**config.mk**
```make
export PLATFORM = ihp-sg13g2
export DESIGN_NAME = johnson_decoder_monitor
export DESIGN_NICKNAME = d
export VERILOG_FILES = /design/src/rtl/johnson_decoder_monitor.sv
export SDC_FILE = /design/constraint.sdc
export NUM_CORES = 1
export LEC_CHECK = 0
export BUFFER_PORTS_ARGS = -buffer_cell sg13g2_buf_2
export CAP_MARGIN = 20
export CORE_MARGIN = 20
export CORE_UTILIZATION = 30
export DETAILED_ROUTE_END_ITERATION = 8
export SYNTH_ARGS = -nofsm -noshare
export SYNTH_HDL_FRONTEND = slang
export SYNTH_SLANG_ARGS = --single-unit
```
**constraint.sdc**
```tcl
create_clock -name clk -period 2.13 [get_ports clk]
set_input_delay 0.426 -clock clk [delete_from_list [all_inputs] [get_ports clk]]
set_output_delay 0.426 -clock clk [all_outputs]
set_load 0.005 [all_outputs]
```
**src/rtl/johnson_decoder_monitor.sv**
```systemverilog
// johnson_decoder_monitor
//  Receive-side decoder and integrity checker for a WIDTH-bit Johnson
//  (twisted-ring) counter. Each qualified sample is decoded to a binary
//  index, checked for legality and for following the counter's sequence.
//  A HUNT/CHECK/LOCKED FSM tracks sync, and a saturating counter tallies errors.
//  Optional feature macro: JCDEC_ERR_CLR_EN adds a synchronous err_clr input.
module johnson_decoder_monitor #(
  parameter int WIDTH    = 4,
  parameter int IDX_W    = 3,
  parameter int ERR_W    = 8,
  parameter int LOCK_CNT = 4
) (
  input  logic             clk,
  input  logic             reset,
  input  logic [WIDTH-1:0] jc_in,
  input  logic             jc_valid,
`ifdef JCDEC_ERR_CLR_EN
  input  logic             err_clr,
`endif
  output logic [IDX_W-1:0] bin_out,
  output logic             code_ok,
  output logic             seq_ok,
  output logic             locked,
  output logic             err_pulse,
  output logic [ERR_W-1:0] err_count
);

  localparam int RUN_W   = $clog2(LOCK_CNT + 1);
  localparam int NSTATES = 2 * WIDTH;

  typedef enum logic [1:0] {
    HUNT   = 2'd0,
    CHECK  = 2'd1,
    LOCKED = 2'd2
  } state_e;

  state_e           state_q, state_d;
  logic [IDX_W-1:0] prev_q, prev_d;
  logic [RUN_W-1:0] run_q, run_d;
  logic [IDX_W-1:0] bin_q, bin_d;
  logic             code_ok_q, code_ok_d;
  logic             seq_ok_q, seq_ok_d;
  logic             err_pulse_q, err_pulse_d;
  logic [ERR_W-1:0] err_cnt_q, err_cnt_d;

  // ---------------------------------------------------------------------
  // Combinational decode of the incoming code
  // ---------------------------------------------------------------------
  // Pairwise monotonicity: a legal code with LSB=0 never has a 1 below a 0
  // (ones packed at the MSB end); with LSB=1 it never has a 0 below a 1.
  logic [WIDTH-2:0] ones_hi_ok;
  logic [WIDTH-2:0] zeros_hi_ok;

  genvar gi;
  generate
    for (gi = 0; gi < WIDTH - 1; gi++) begin : g_mono
      assign ones_hi_ok[gi]  = jc_in[gi+1] | ~jc_in[gi];
      assign zeros_hi_ok[gi] = jc_in[gi]   | ~jc_in[gi+1];
    end
  endgenerate

  logic [IDX_W-1:0] ones_cnt;
  logic             code_legal;
  logic [IDX_W-1:0] code_idx;
  logic [IDX_W-1:0] prev_succ;
  logic             is_adv;
  logic             is_rep;

  // Population count of the code, then map to index (k ones, or WIDTH+zeros).
  always_comb begin
    ones_cnt = '0;
    for (int i = 0; i < WIDTH; i++) begin
      if (jc_in[i]) ones_cnt = ones_cnt + IDX_W'(1);
    end
    code_legal = jc_in[0] ? (&zeros_hi_ok) : (&ones_hi_ok);
    // WIDTH + zeros == 2*WIDTH - ones; modular wrap keeps it in range.
    code_idx   = jc_in[0] ? (IDX_W'(NSTATES) - ones_cnt) : ones_cnt;
    prev_succ  = (prev_q == IDX_W'(NSTATES - 1)) ? '0 : prev_q + IDX_W'(1);
    is_adv     = (code_idx == prev_succ);
    is_rep     = (code_idx == prev_q);
  end

  // ---------------------------------------------------------------------
  // Next-state: lock FSM, sequence tracking and error accounting
  // ---------------------------------------------------------------------
  logic             count_err;
  logic [RUN_W-1:0] run_inc;

  // Evaluate one qualified sample; everything holds when jc_valid is low.
  always_comb begin
    state_d     = state_q;
    prev_d      = prev_q;
    run_d       = run_q;
    bin_d       = bin_q;
    code_ok_d   = code_ok_q;
    seq_ok_d    = seq_ok_q;
    err_cnt_d   = err_cnt_q;
    count_err   = 1'b0;
    run_inc     = run_q + RUN_W'(1);

    if (jc_valid) begin
      if (!code_legal) begin
        // Illegal code: always an error, never also a sequence error.
        code_ok_d = 1'b0;
        seq_ok_d  = 1'b0;
        count_err = 1'b1;
        state_d   = HUNT;
        run_d     = '0;
      end else begin
        bin_d     = code_idx;
        code_ok_d = 1'b1;
        prev_d    = code_idx;
        case (state_q)
          HUNT: begin
            // First legal code only seeds the tracker; it cannot be judged.
            state_d  = CHECK;
            run_d    = RUN_W'(1);
            seq_ok_d = 1'b0;
          end
          CHECK, LOCKED: begin
            if (is_adv) begin
              seq_ok_d = 1'b1;
              if (state_q == CHECK) begin
                run_d = run_inc;
                if (run_inc == RUN_W'(LOCK_CNT)) state_d = LOCKED;
              end
            end else if (is_rep) begin
              seq_ok_d = 1'b1;
            end else begin
              seq_ok_d  = 1'b0;
              count_err = 1'b1;
              state_d   = HUNT;
              run_d     = '0;
            end
          end
          default: begin
            state_d = HUNT;
            run_d   = '0;
          end
        endcase
      end
    end

    err_pulse_d = count_err;
    if (count_err && (err_cnt_q != '1)) err_cnt_d = err_cnt_q + ERR_W'(1);
`ifdef JCDEC_ERR_CLR_EN
    // Clear beats a simultaneous error; the pulse still reports it.
    if (err_clr) err_cnt_d = '0;
`endif
  end

  // ---------------------------------------------------------------------
  // State and output registers, asynchronously cleared
  // ---------------------------------------------------------------------
  // Register all state and outputs; reset low clears immediately.
  always_ff @(posedge clk or negedge reset) begin
    if (!reset) begin
      state_q     <= HUNT;
      prev_q      <= '0;
      run_q       <= '0;
      bin_q       <= '0;
      code_ok_q   <= 1'b0;
      seq_ok_q    <= 1'b0;
      err_pulse_q <= 1'b0;
      err_cnt_q   <= '0;
    end else begin
      state_q     <= state_d;
      prev_q      <= prev_d;
      run_q       <= run_d;
      bin_q       <= bin_d;
      code_ok_q   <= code_ok_d;
      seq_ok_q    <= seq_ok_d;
      err_pulse_q <= err_pulse_d;
      err_cnt_q   <= err_cnt_d;
    end
  end

  assign bin_out   = bin_q;
  assign code_ok   = code_ok_q;
  assign seq_ok    = seq_ok_q;
  assign locked    = (state_q == LOCKED);
  assign err_pulse = err_pulse_q;
  assign err_count = err_cnt_q;

endmodule
```
# Word-level counts from Yosys, hierarchy flattened
# Index checks and enable logic that the tools add are counted.
[word_totals]
regBits = 19
latchBits = 0
mem_bits_rw = 0
mem_bits_ro = 0
in_bits = 7
out_inout_bits = 15
wordCells = 72
n_memories = 0
[classes]
add_sub_neg = 7
multipliers = 0
div = 0
magnitude_cmp = 0
n_eq_ne = 11
n_shift = 0
mux = 28
n_bitwise = 10
n_reduce_logical = 9
[ops]
columns = ["op", "n"]
rows = [
  ["two-way mux 3 bit", 9],
  ["adder 3 x 1 -> 3 bit (second input constant)", 5],
  ["!= test 4 bit (second input constant)", 3],
  ["two-way mux 1 bit", 11],
  ["two-way mux 2 bit", 5],
  ["AND reduction 3 bit", 3],
  ["adder 8 x 1 -> 8 bit (second input constant)", 1],
  ["!= test 8 bit (second input constant)", 1],
  ["equality test 3 bit", 2],
  ["equality test 3 bit (second input constant)", 2],
  ["bitwise OR 1 bit", 6],
  ["one-hot mux 3 bit (2 select lines)", 1],
  ["inverter 1 bit", 4],
  ["one-hot mux 2 bit (2 select lines)", 1],
  ["AND reduction 2 bit", 2],
  ["AND reduction 4 bit", 1],
  ["!= test 3 x 1 -> 1 bit (second input constant)", 1],
  ["subtractor 1 x 3 -> 3 bit (first input constant)", 1],
  ["equality test 2 x 1 -> 1 bit (second input constant)", 1],
  ["equality test 2 bit (second input constant)", 1],
  ["logical NOT 2 bit", 1],
  ["one-hot mux 1 bit (2 select lines)", 1],
  ["OR reduction 2 bit", 1],
  ["logical AND 1 bit", 1],
]

# Depth between registers and ports, before layout
# Gate-level depths: netlist of run 1.
[depth]
word_depth = 16
ltp_mapped = 9

# Worst setup path after synthesis of run 1
# OpenSTA, ideal clock, no wires.
[synth_path]
path_kind = "input port to flip-flop"
startpoint = "input jc_in[2]"
endpoint = "register err_cnt_q[6], in the netlist err_count[6]"
t_arrival_ps = 1561
required_ps = 2012
slack_ps = 450
path_stages = 9
path_cell_list = "buf_1 > a21oi_1 > nor2_1 > mux2_1 > mux2_1 > o21ai_1 > buf_2 > nand4_1 > mux2_1"
[synth_via]
elab_chain_cells = 12
word_cells_on_any_way = 21
[synth_rtl]
columns = ["item", "line", "source"]
rows = [
  ["start: declaration", "15", "input logic [WIDTH-1:0] jc_in,"],
  ["two-way mux 3 bit", "73", "if (jc_in[i]) ones_cnt = ones_cnt + IDX_W'(1);"],
  ["adder 3 x 1 -> 3 bit", "73", ""],
  ["two-way mux 3 bit", "73", ""],
  ["subtractor 1 x 3 -> 3 bit", "77", "code_idx = jc_in[0] ? (IDX_W'(NSTATES) - ones_cnt) : ones_cnt;"],
  ["two-way mux 3 bit", "77", ""],
  ["equality test 3 bit", "80", "is_rep = (code_idx == prev_q);"],
  ["two-way mux 1 bit", "127", "end else if (is_rep) begin"],
  ["two-way mux 1 bit", "121", "if (is_adv) begin"],
  ["two-way mux 1 bit", "113", "case (state_q)"],
  ["two-way mux 1 bit (*)", "102", "if (!code_legal) begin"],
  ["two-way mux 1 bit (*)", "101", "if (jc_valid) begin"],
  ["logical AND 1 bit (*)", "145", "if (count_err && (err_cnt_q != '1)) err_cnt_d = err_cnt_q + ERR_W'(1);"],
  ["end signal: assignment", "174", "err_cnt_q <= err_cnt_d;"],
  ["end: declaration", "44", "logic [ERR_W-1:0] err_cnt_q, err_cnt_d;"],
]
# Mark *: on every way between the ends. The rest lies on a longest branch, timed or not.
# A chain may end at the register's enable or synchronous reset.

# Worst setup path in the final report of run 1
[layout_path]
startpoint = "input jc_in[0]"
endpoint = "register err_cnt_q[5], in the netlist err_count[5]"
[layout_via]
elab_chain_cells = 16
word_cells_on_any_way = 23
[layout_rtl]
columns = ["item", "line"]
rows = [
  ["two-way mux 1 bit", "73"],
  ["adder 3 x 1 -> 3 bit", "73"],
  ["two-way mux 3 bit", "73"],
  ["adder 3 x 1 -> 3 bit", "73"],
  ["two-way mux 3 bit", "73"],
  ["adder 3 x 1 -> 3 bit", "73"],
  ["two-way mux 3 bit", "73"],
  ["subtractor 1 x 3 -> 3 bit", "77"],
  ["two-way mux 3 bit", "77"],
  ["equality test 3 bit", "80"],
  ["two-way mux 1 bit", "127"],
  ["two-way mux 1 bit", "121"],
  ["two-way mux 1 bit", "113"],
  ["two-way mux 1 bit (*)", "102"],
  ["two-way mux 1 bit (*)", "101"],
  ["logical AND 1 bit (*)", "145"],
]
# Marked as above.

==> results of run 1 <==
-- worst max-delay path, delay by kind of cell --
kind,cells,cell delay (ns)
buffers and inverters,3,0.44
XOR/XNOR,1,0.17
AND/OR/NAND/NOR,2,0.23
multiplexers,2,0.32
AO/OA/AOI/OAI,2,0.23
-- power breakdown --
part	switching, mW	internal (mW)	total [mW]
logic	0.129	0.128	0.258
clock network	0.0772	0.0875	0.165
registers	0.0546	0.590	0.644
total	0.261	0.805	1.07
-- cells in the mapped netlist, drive strengths merged --
library cell / number
a21o: 3
or4: 2
nor2b: 3
or2: 1
nor4: 1
xnor2: 9
nand3: 12
nand2b: 3
nand4: 12
and2: 8
mux2: 7
nand3b: 1
buf: 10
a21oi: 10
xor2: 2
or3: 2
inv: 8
a22oi: 5
nand2: 15
and3: 3
nor2: 11
o21ai: 14
dfrbpq: 19
nor3: 4
-- kinds of logic (layout without fill, tap and decap cells) --
logic type,count (synthesis),count (layout),share of synthesized area
muxes,7,7,0.0532
buffers and inverters,18,47,0.0578
AOI/OAI and AO/OA,32,32,0.130
DFF,19,19,0.390
xor gates and xnor gates,11,11,0.0669
and+or+nand+nor,78,78,0.302
-- metal layers --
layer / wire length, um / share of wire / vias up
Metal2: 2250 / 0.50 / 545
Metal4: 91 / 0.020 / 0
Metal1: - / - / 657
Metal5: 0 / 0 / -
Metal3: 2140 / 0.48 / 19
-- placed cells by master (no fill, tap or decap), types with 4 or more instances in the layout --
cell type	n
nand3_1	12
xnor2_1	9
nand2_1	14
nor3_1	4
mux2_1	7
and2_1	8
dfrbpq_1	19
nand4_1	12
buf_2	22
inv_1	9
nor2_1	11
buf_4	5
o21ai_1	14
buf_1	11
a22oi_1	5
a21oi_1	10
-- layout make-up --
class	instances	area (sq um)	area share
Multi-Input combinational cell	128	1320	0.497
Clock inverter	1	5.44	0.00205
Timing Repair Buffer	33	279	0.105
Inverter	8	43.5	0.0164
Sequential cell	19	931	0.351
Clock buffer	5	72.6	0.0274
-- how the worst max path moves through the flow --
stage	from	to	slack, ns	cells after the start
3_5_place_dp	jc_in[0]	err_count[1]$_DFFE_PN0P_	0.20	10
3_3_place_gp	jc_in[0]	run_q[2]$_DFFE_PN0P_	0.27	9
2_1_floorplan	jc_in[2]	err_count[6]$_DFFE_PN0P_	0.45	9
6_report	jc_in[0]	err_count[5]$_DFFE_PN0P_	0.40	10
4_1_cts	jc_in[0]	err_count[1]$_DFFE_PN0P_	0.40	10
5_1_grt	jc_in[0]	err_count[4]$_DFFE_PN0P_	0.27	10
-- sequential cells by signal (all words and copies together), names as in the netlist --
| name | flops |
|---|---|
| bin_out | 3 |
| code_ok | 1 |
| err_count | 8 |
| err_pulse | 1 |
| run_q | 3 |
| seq_ok | 1 |
| state_q | 2 |
-- stage by stage --
stage               power (mW)   util  instance area, sq um  setup WS, ns  instances
detailed placement       0.910  0.348                  2570         0.195        188
CTS                       1.08  0.359                  2650         0.400        194
floorplan                0.805      -                  2390         0.450        165
global route              1.13  0.359                  2650         0.271        194
finish                    1.07  0.359                  2650         0.401        194
global placement         0.904  0.348                  2570         0.271        188
==> metrics.txt, run 1 <==
status finished, final reports clean; CP Launch Type input pin; max-fanout violation count 0; Via Count 1,221; die area 16,700 sq um; share of post-route cells with drive strength above 1 0.144; Synth Instances 165; number of global-route vias before repair 1,257; DR DRC count 0; num ports 22; VDD IR max 2.79 mV; Area Overhead vs Synth 11.0%; crit end category register; WHS Path Cells 1; Vias per Instance 6.29; RSZ-0062 raised after global routing false; clock tree buffer depth 2; worst clock skew 0.00477 ns; pwr/cell area 403 nW/um^2; Fin Hold WS 0.294 ns; post-DR wirelength/cell 23.1 um; initial core utilization 0.323; #FFs+latches synth 19; synth warn 1; DPL Wire Length 3570 um; cell leakage power 301 nW; first-pass GRT wire length 7440 um; critical path fanouts, max 8; TNS Setup 0 ns; final hold violation count 0; synth unique cells 27; fmax 578 MHz; Syn Std Cell Area 2390 sq um; largest net degree at the start of global routing 9; sequential fraction of the synthesis area 0.390; crit-path cells buf_2 -> buf_1 -> xor2_1 -> or4_1 -> o21ai_1 -> mux2_1 -> o21ai_1 -> buf_1 -> nand3_1 -> mux2_1; Critical Path RT 2.20 ns; Metal2 usage 0.0934; max_cap viols 0; initial antenna violation count 0; Slew Limit Fails 0; Critical Path AT 1.80 ns; core area 7380 sq um; GRT busiest layer Metal2; reg2reg end err_count[5]$_DFFE_PN0P_; period utilization 0.812; PortBufs 21; Hold Crit Class register to register; worst skew pair latency 0.19 ns; die width 129 um; CP max-delay cell buf_1; Post-DRT Antenna Nets 0; CTS Hold Bufs 0; synth top area cells dfrbpq_1 39%, nand4_1 5.5%, xnor2_1 5.5%, mux2_1 5.3%, o21ai_1 5.3%; # diodes 0; cell taking the most area after synthesis dfrbpq_1; Setup-failing EPs final 0; r2r startpoint bin_out[2]$_DFFE_PN0P_; worst hold endpoint err_count[4]$_DFFE_PN0P_; CTS tree done; initial drt markers 88; # nets final 202; Tot GR Track Use 0.0401; die span in y 129 um; Metal3 GRT Util 0.0696; top-area cell type share of the netlist area 0.390; post-CTS setup buffer count 0; row cnt 22; Well-Tap Cells 0; Worst-path clk slew 0.04 ns; Resize count post-CTS 0; CP peak stage delay 0.17 ns; Total Wirelength 4480 um; reg2reg path depth 9; Fillers 515; Slew HR 0.896; Metal4 Use GR 0; CTS H-tree lvls 2; Least-Margin Pin Slew 0.261 ns; GRT overflow 0; setup slack, reg-to-reg 0.59 ns; TritonRoute pass-1 iters 4; Worst Hold Launch err_count[4]$_DFFE_PN0P_; root buffer cell buf_4; Num CTS Buffers 5; min Tclk post-route 1.73 ns; routability congestion estimate from global placement 0.476; Crit Path Category input pin to register; clk sink count 19; per-instance average area after synthesis 14.5 sq um; Syn Nets 172
No activity file was read; power rests on OpenSTA's default activity.
==> inputs of run 2 (changes only) <==
==> constraint.sdc (replaced) <==
create_clock -name clk -period 1.45 [get_ports clk]
set_input_delay 0.29 -clock clk [delete_from_list [all_inputs] [get_ports clk]]
set_output_delay 0.29 -clock clk [all_outputs]
set_load 0.005 [all_outputs]
==> run 2 against run 1 <==
  * Non-clock buffer count up 30
  * Register-to-register slack worse by 0.49 ns
  * Utilization up 3.3 points
  * Via count up 7.1%
  * Sequential power up 48%
  * Wire length up 6.2%
  * First-iteration DRC count down 26%
  * Clock-buffer cell count unchanged
  * Clock skew up 0.0026 ns
  * Global-route usage up 0.15 points
  * Highest routed layer unchanged
==> metrics.txt, run 2 (same netlist as run 1, synthesis figures left out) <==
Post-Layout Inst Area 2890 sq um (+9.1%); Fillers 502 (-2.5%); reg2reg path depth 8 (-1); Sequential Power Share 0.586 (-0.018); largest net degree at the start of global routing 9 (unchanged); Via Count 1,308 (+7.1%); clock tree buffer depth 2 (unchanged); max_cap viols 0 (unchanged); period utilization 0.931; Metal4 Use GR 0 (unchanged); DR DRC count 0 (unchanged); die width 129 um (unchanged); Metal3 GRT Util 0.0716 (+0.00197); CTS Hold Bufs 0 (unchanged); clock network fraction of design power 0.154 (about the same); critical path's most frequent cell mux2_1; initial drt markers 65 (-26%); number of global-route vias before repair 1,355 (+7.8%); Largest register FFs 8 (unchanged); fmax 741 MHz; routability congestion estimate from global placement 0.476 (about the same); CP max-delay cell dfrbpq_2; crit end category register; Layout Utilization 0.391 (+0.0327); Least-Margin Pin Slew 0.227 ns (-0.0338 ns); Vias per Instance 5.84 (-7.2%); Slew HR 0.909 (+0.0135); die area 16,700 sq um (unchanged); Comb power frac 0.260 (+0.019); Critical Path AT 1.42 ns (-0.38 ns); Critical Path RT 1.52 ns (-0.68 ns); Internal Power 1.22 mW (+51%); RSZ-0062 raised after global routing true; dpl ws -0.106 ns (-0.301 ns); row cnt 22 (unchanged); status finished, final reports clean; share of post-route cells with drive strength above 1 0.152 (+0.00746); reg2reg end err_count[4]$_DFFE_PN0P_; critical path fanouts, max 5 (-3); post-DR wirelength/cell 21.2 um (-8.0%); num ports 22 (unchanged); Worst Hold Launch err_count[4]$_DFFE_PN0P_; max-fanout violation count 0 (unchanged); Metal3 WL 2310 um (+7.8%); multi-input logic area 1320 sq um (+0.28%); Setup-failing EPs final 0 (unchanged); wire length on Metal2 2410 um (+7.4%); worst setup path end err_count[4]$_DFFE_PN0P_; worst clock skew 0.00739 ns (+0.00262 ns); DPL Wire Length 3780 um (+5.9%); Metal4 wire length 35 um (-62%); Post-DP Area 2760 sq um (+7.3%); commonest non-fill, non-tap cell in the layout buf_1; Switching Share 0.249 (+0.00429); core area 7380 sq um (unchanged); setup ws final 0.100 ns (-0.301 ns); setup slack, reg-to-reg 0.10 ns (-0.49 ns); Well-Tap Cells 0 (unchanged); final hold violation count 0 (unchanged); TNS Setup 0 ns (unchanged); # nets final 232 (+15%); CTS tree done; r2r startpoint bin_out[1]$_DFFE_PN0P_; Slew Limit Fails 0 (unchanged); Hold Crit Class register to register; pwr/cell area 561 nW/um^2 (+39%); Area Overhead vs Synth 21.1%; root buffer cell buf_4; clk sink count 19 (unchanged); GRT overflow 0 (unchanged); PortBufs 21 (unchanged); Sequential Area 934 sq um (+0.39%); Total Wirelength 4760 um (+6.2%); crit-path cells inv_1 -> mux2_1 -> mux2_1 -> mux2_1 -> o21ai_1 -> buf_2 -> nand4_1 -> xnor2_1; Crit Path Category register to register; Tot GR Track Use 0.0416 (+0.00150); initial core utilization 0.323 (unchanged); Metal2 usage 0.0977 (+0.00430); CTS H-tree lvls 2 (unchanged); min Tclk post-route 1.35 ns; Post-DRT Antenna Nets 0 (unchanged); # diodes 0 (unchanged); Num CTS Buffers 5 (unchanged); initial antenna violation count 0 (unchanged); worst skew pair latency 0.19 ns (about the same); cell leakage power 288 nW (-4.4%); first-pass GRT wire length 7830 um (+5.3%); Worst-path clk slew 0.04 ns (about the same); GRT busiest layer Metal2; CP peak stage delay 0.20 ns (+0.03 ns); TritonRoute pass-1 iters 4 (unchanged); die span in y 129 um (unchanged); VDD IR max 3.22 mV (+15%); CP Launch Type register; critical path launch point bin_out[1]$_DFFE_PN0P_; commonest non-fill, non-tap cells in the layout 38 x buf_1, 23 x buf_2, 17 x dfrbpq_1; Switch Pwr 0.404 mW (+55%)
==> run 2: layout make-up <==
class | count | share of cell area
Multi-Input combinational cell | 128 | 0.457
Sequential cell | 19 | 0.323
Timing Repair Buffer | 63 | 0.178
Clock buffer | 5 | 0.0251
Inverter | 8 | 0.0151
Clock inverter | 1 | 0.00188
==> run 2: timing repair <==
action,CTS,global route
endpoints found under the setup margin,0,11
resized for setup,0,4
setup buffers,0,5
==> run 2: power by group through the flow <==
| stage | sequential (mW) | clock [mW] | combinational (mW) |
|---|---|---|---|
| after global routing | 0.969 | 0.274 | 0.478 |
| after CTS | 0.950 | 0.256 | 0.420 |
| after detailed placement | 0.956 | 0 | 0.416 |
| final | 0.950 | 0.250 | 0.421 |
| after global placement | 0.954 | 0 | 0.411 |
| after floorplan | 0.936 | 0 | 0.249 |
==> run 2: metal layers <==
| layer | share of wire | vias to the layer above |
|---|---|---|
| Metal5 | 0 | - |
| Metal4 | 0.0074 | 0 |
| Metal3 | 0.49 | 8 |
| Metal2 | 0.51 | 585 |
| Metal1 | - | 715 |
==> run 2: metrics by stage <==
step | total power, mW | instances | hold slack (ns)
2_1_floorplan | 1.19 | 165 | 0.276
3_3_place_gp | 1.36 | 213 | 0.283
3_5_place_dp | 1.37 | 213 | 0.283
4_1_cts | 1.63 | 219 | 0.295
5_1_grt | 1.72 | 224 | 0.312
6_report | 1.62 | 224 | 0.289
==> run 2: critical path: cells and delay by family, from the launching register on <==
kind | cells | cell delay, ns
AOI/OAI and AO/OA | 1 | 0.18
xor gates and xnor gates | 1 | 0.11
buffers and inverters | 2 | 0.20
DFF | 1 | 0.20
muxes | 3 | 0.42
and+or+nand+nor | 1 | 0.12
==> run 2: worst min-delay path by stage <==
stage	end	cells past startpoint	slack, ns
3_3_place_gp	err_count[1]$_DFFE_PN0P_	1	0.28
5_1_grt	err_count[4]$_DFFE_PN0P_	1	0.31
2_1_floorplan	err_count[3]$_DFFE_PN0P_	1	0.28
4_1_cts	err_count[4]$_DFFE_PN0P_	1	0.30
3_5_place_dp	err_count[4]$_DFFE_PN0P_	1	0.28
6_report	err_count[4]$_DFFE_PN0P_	1	0.29
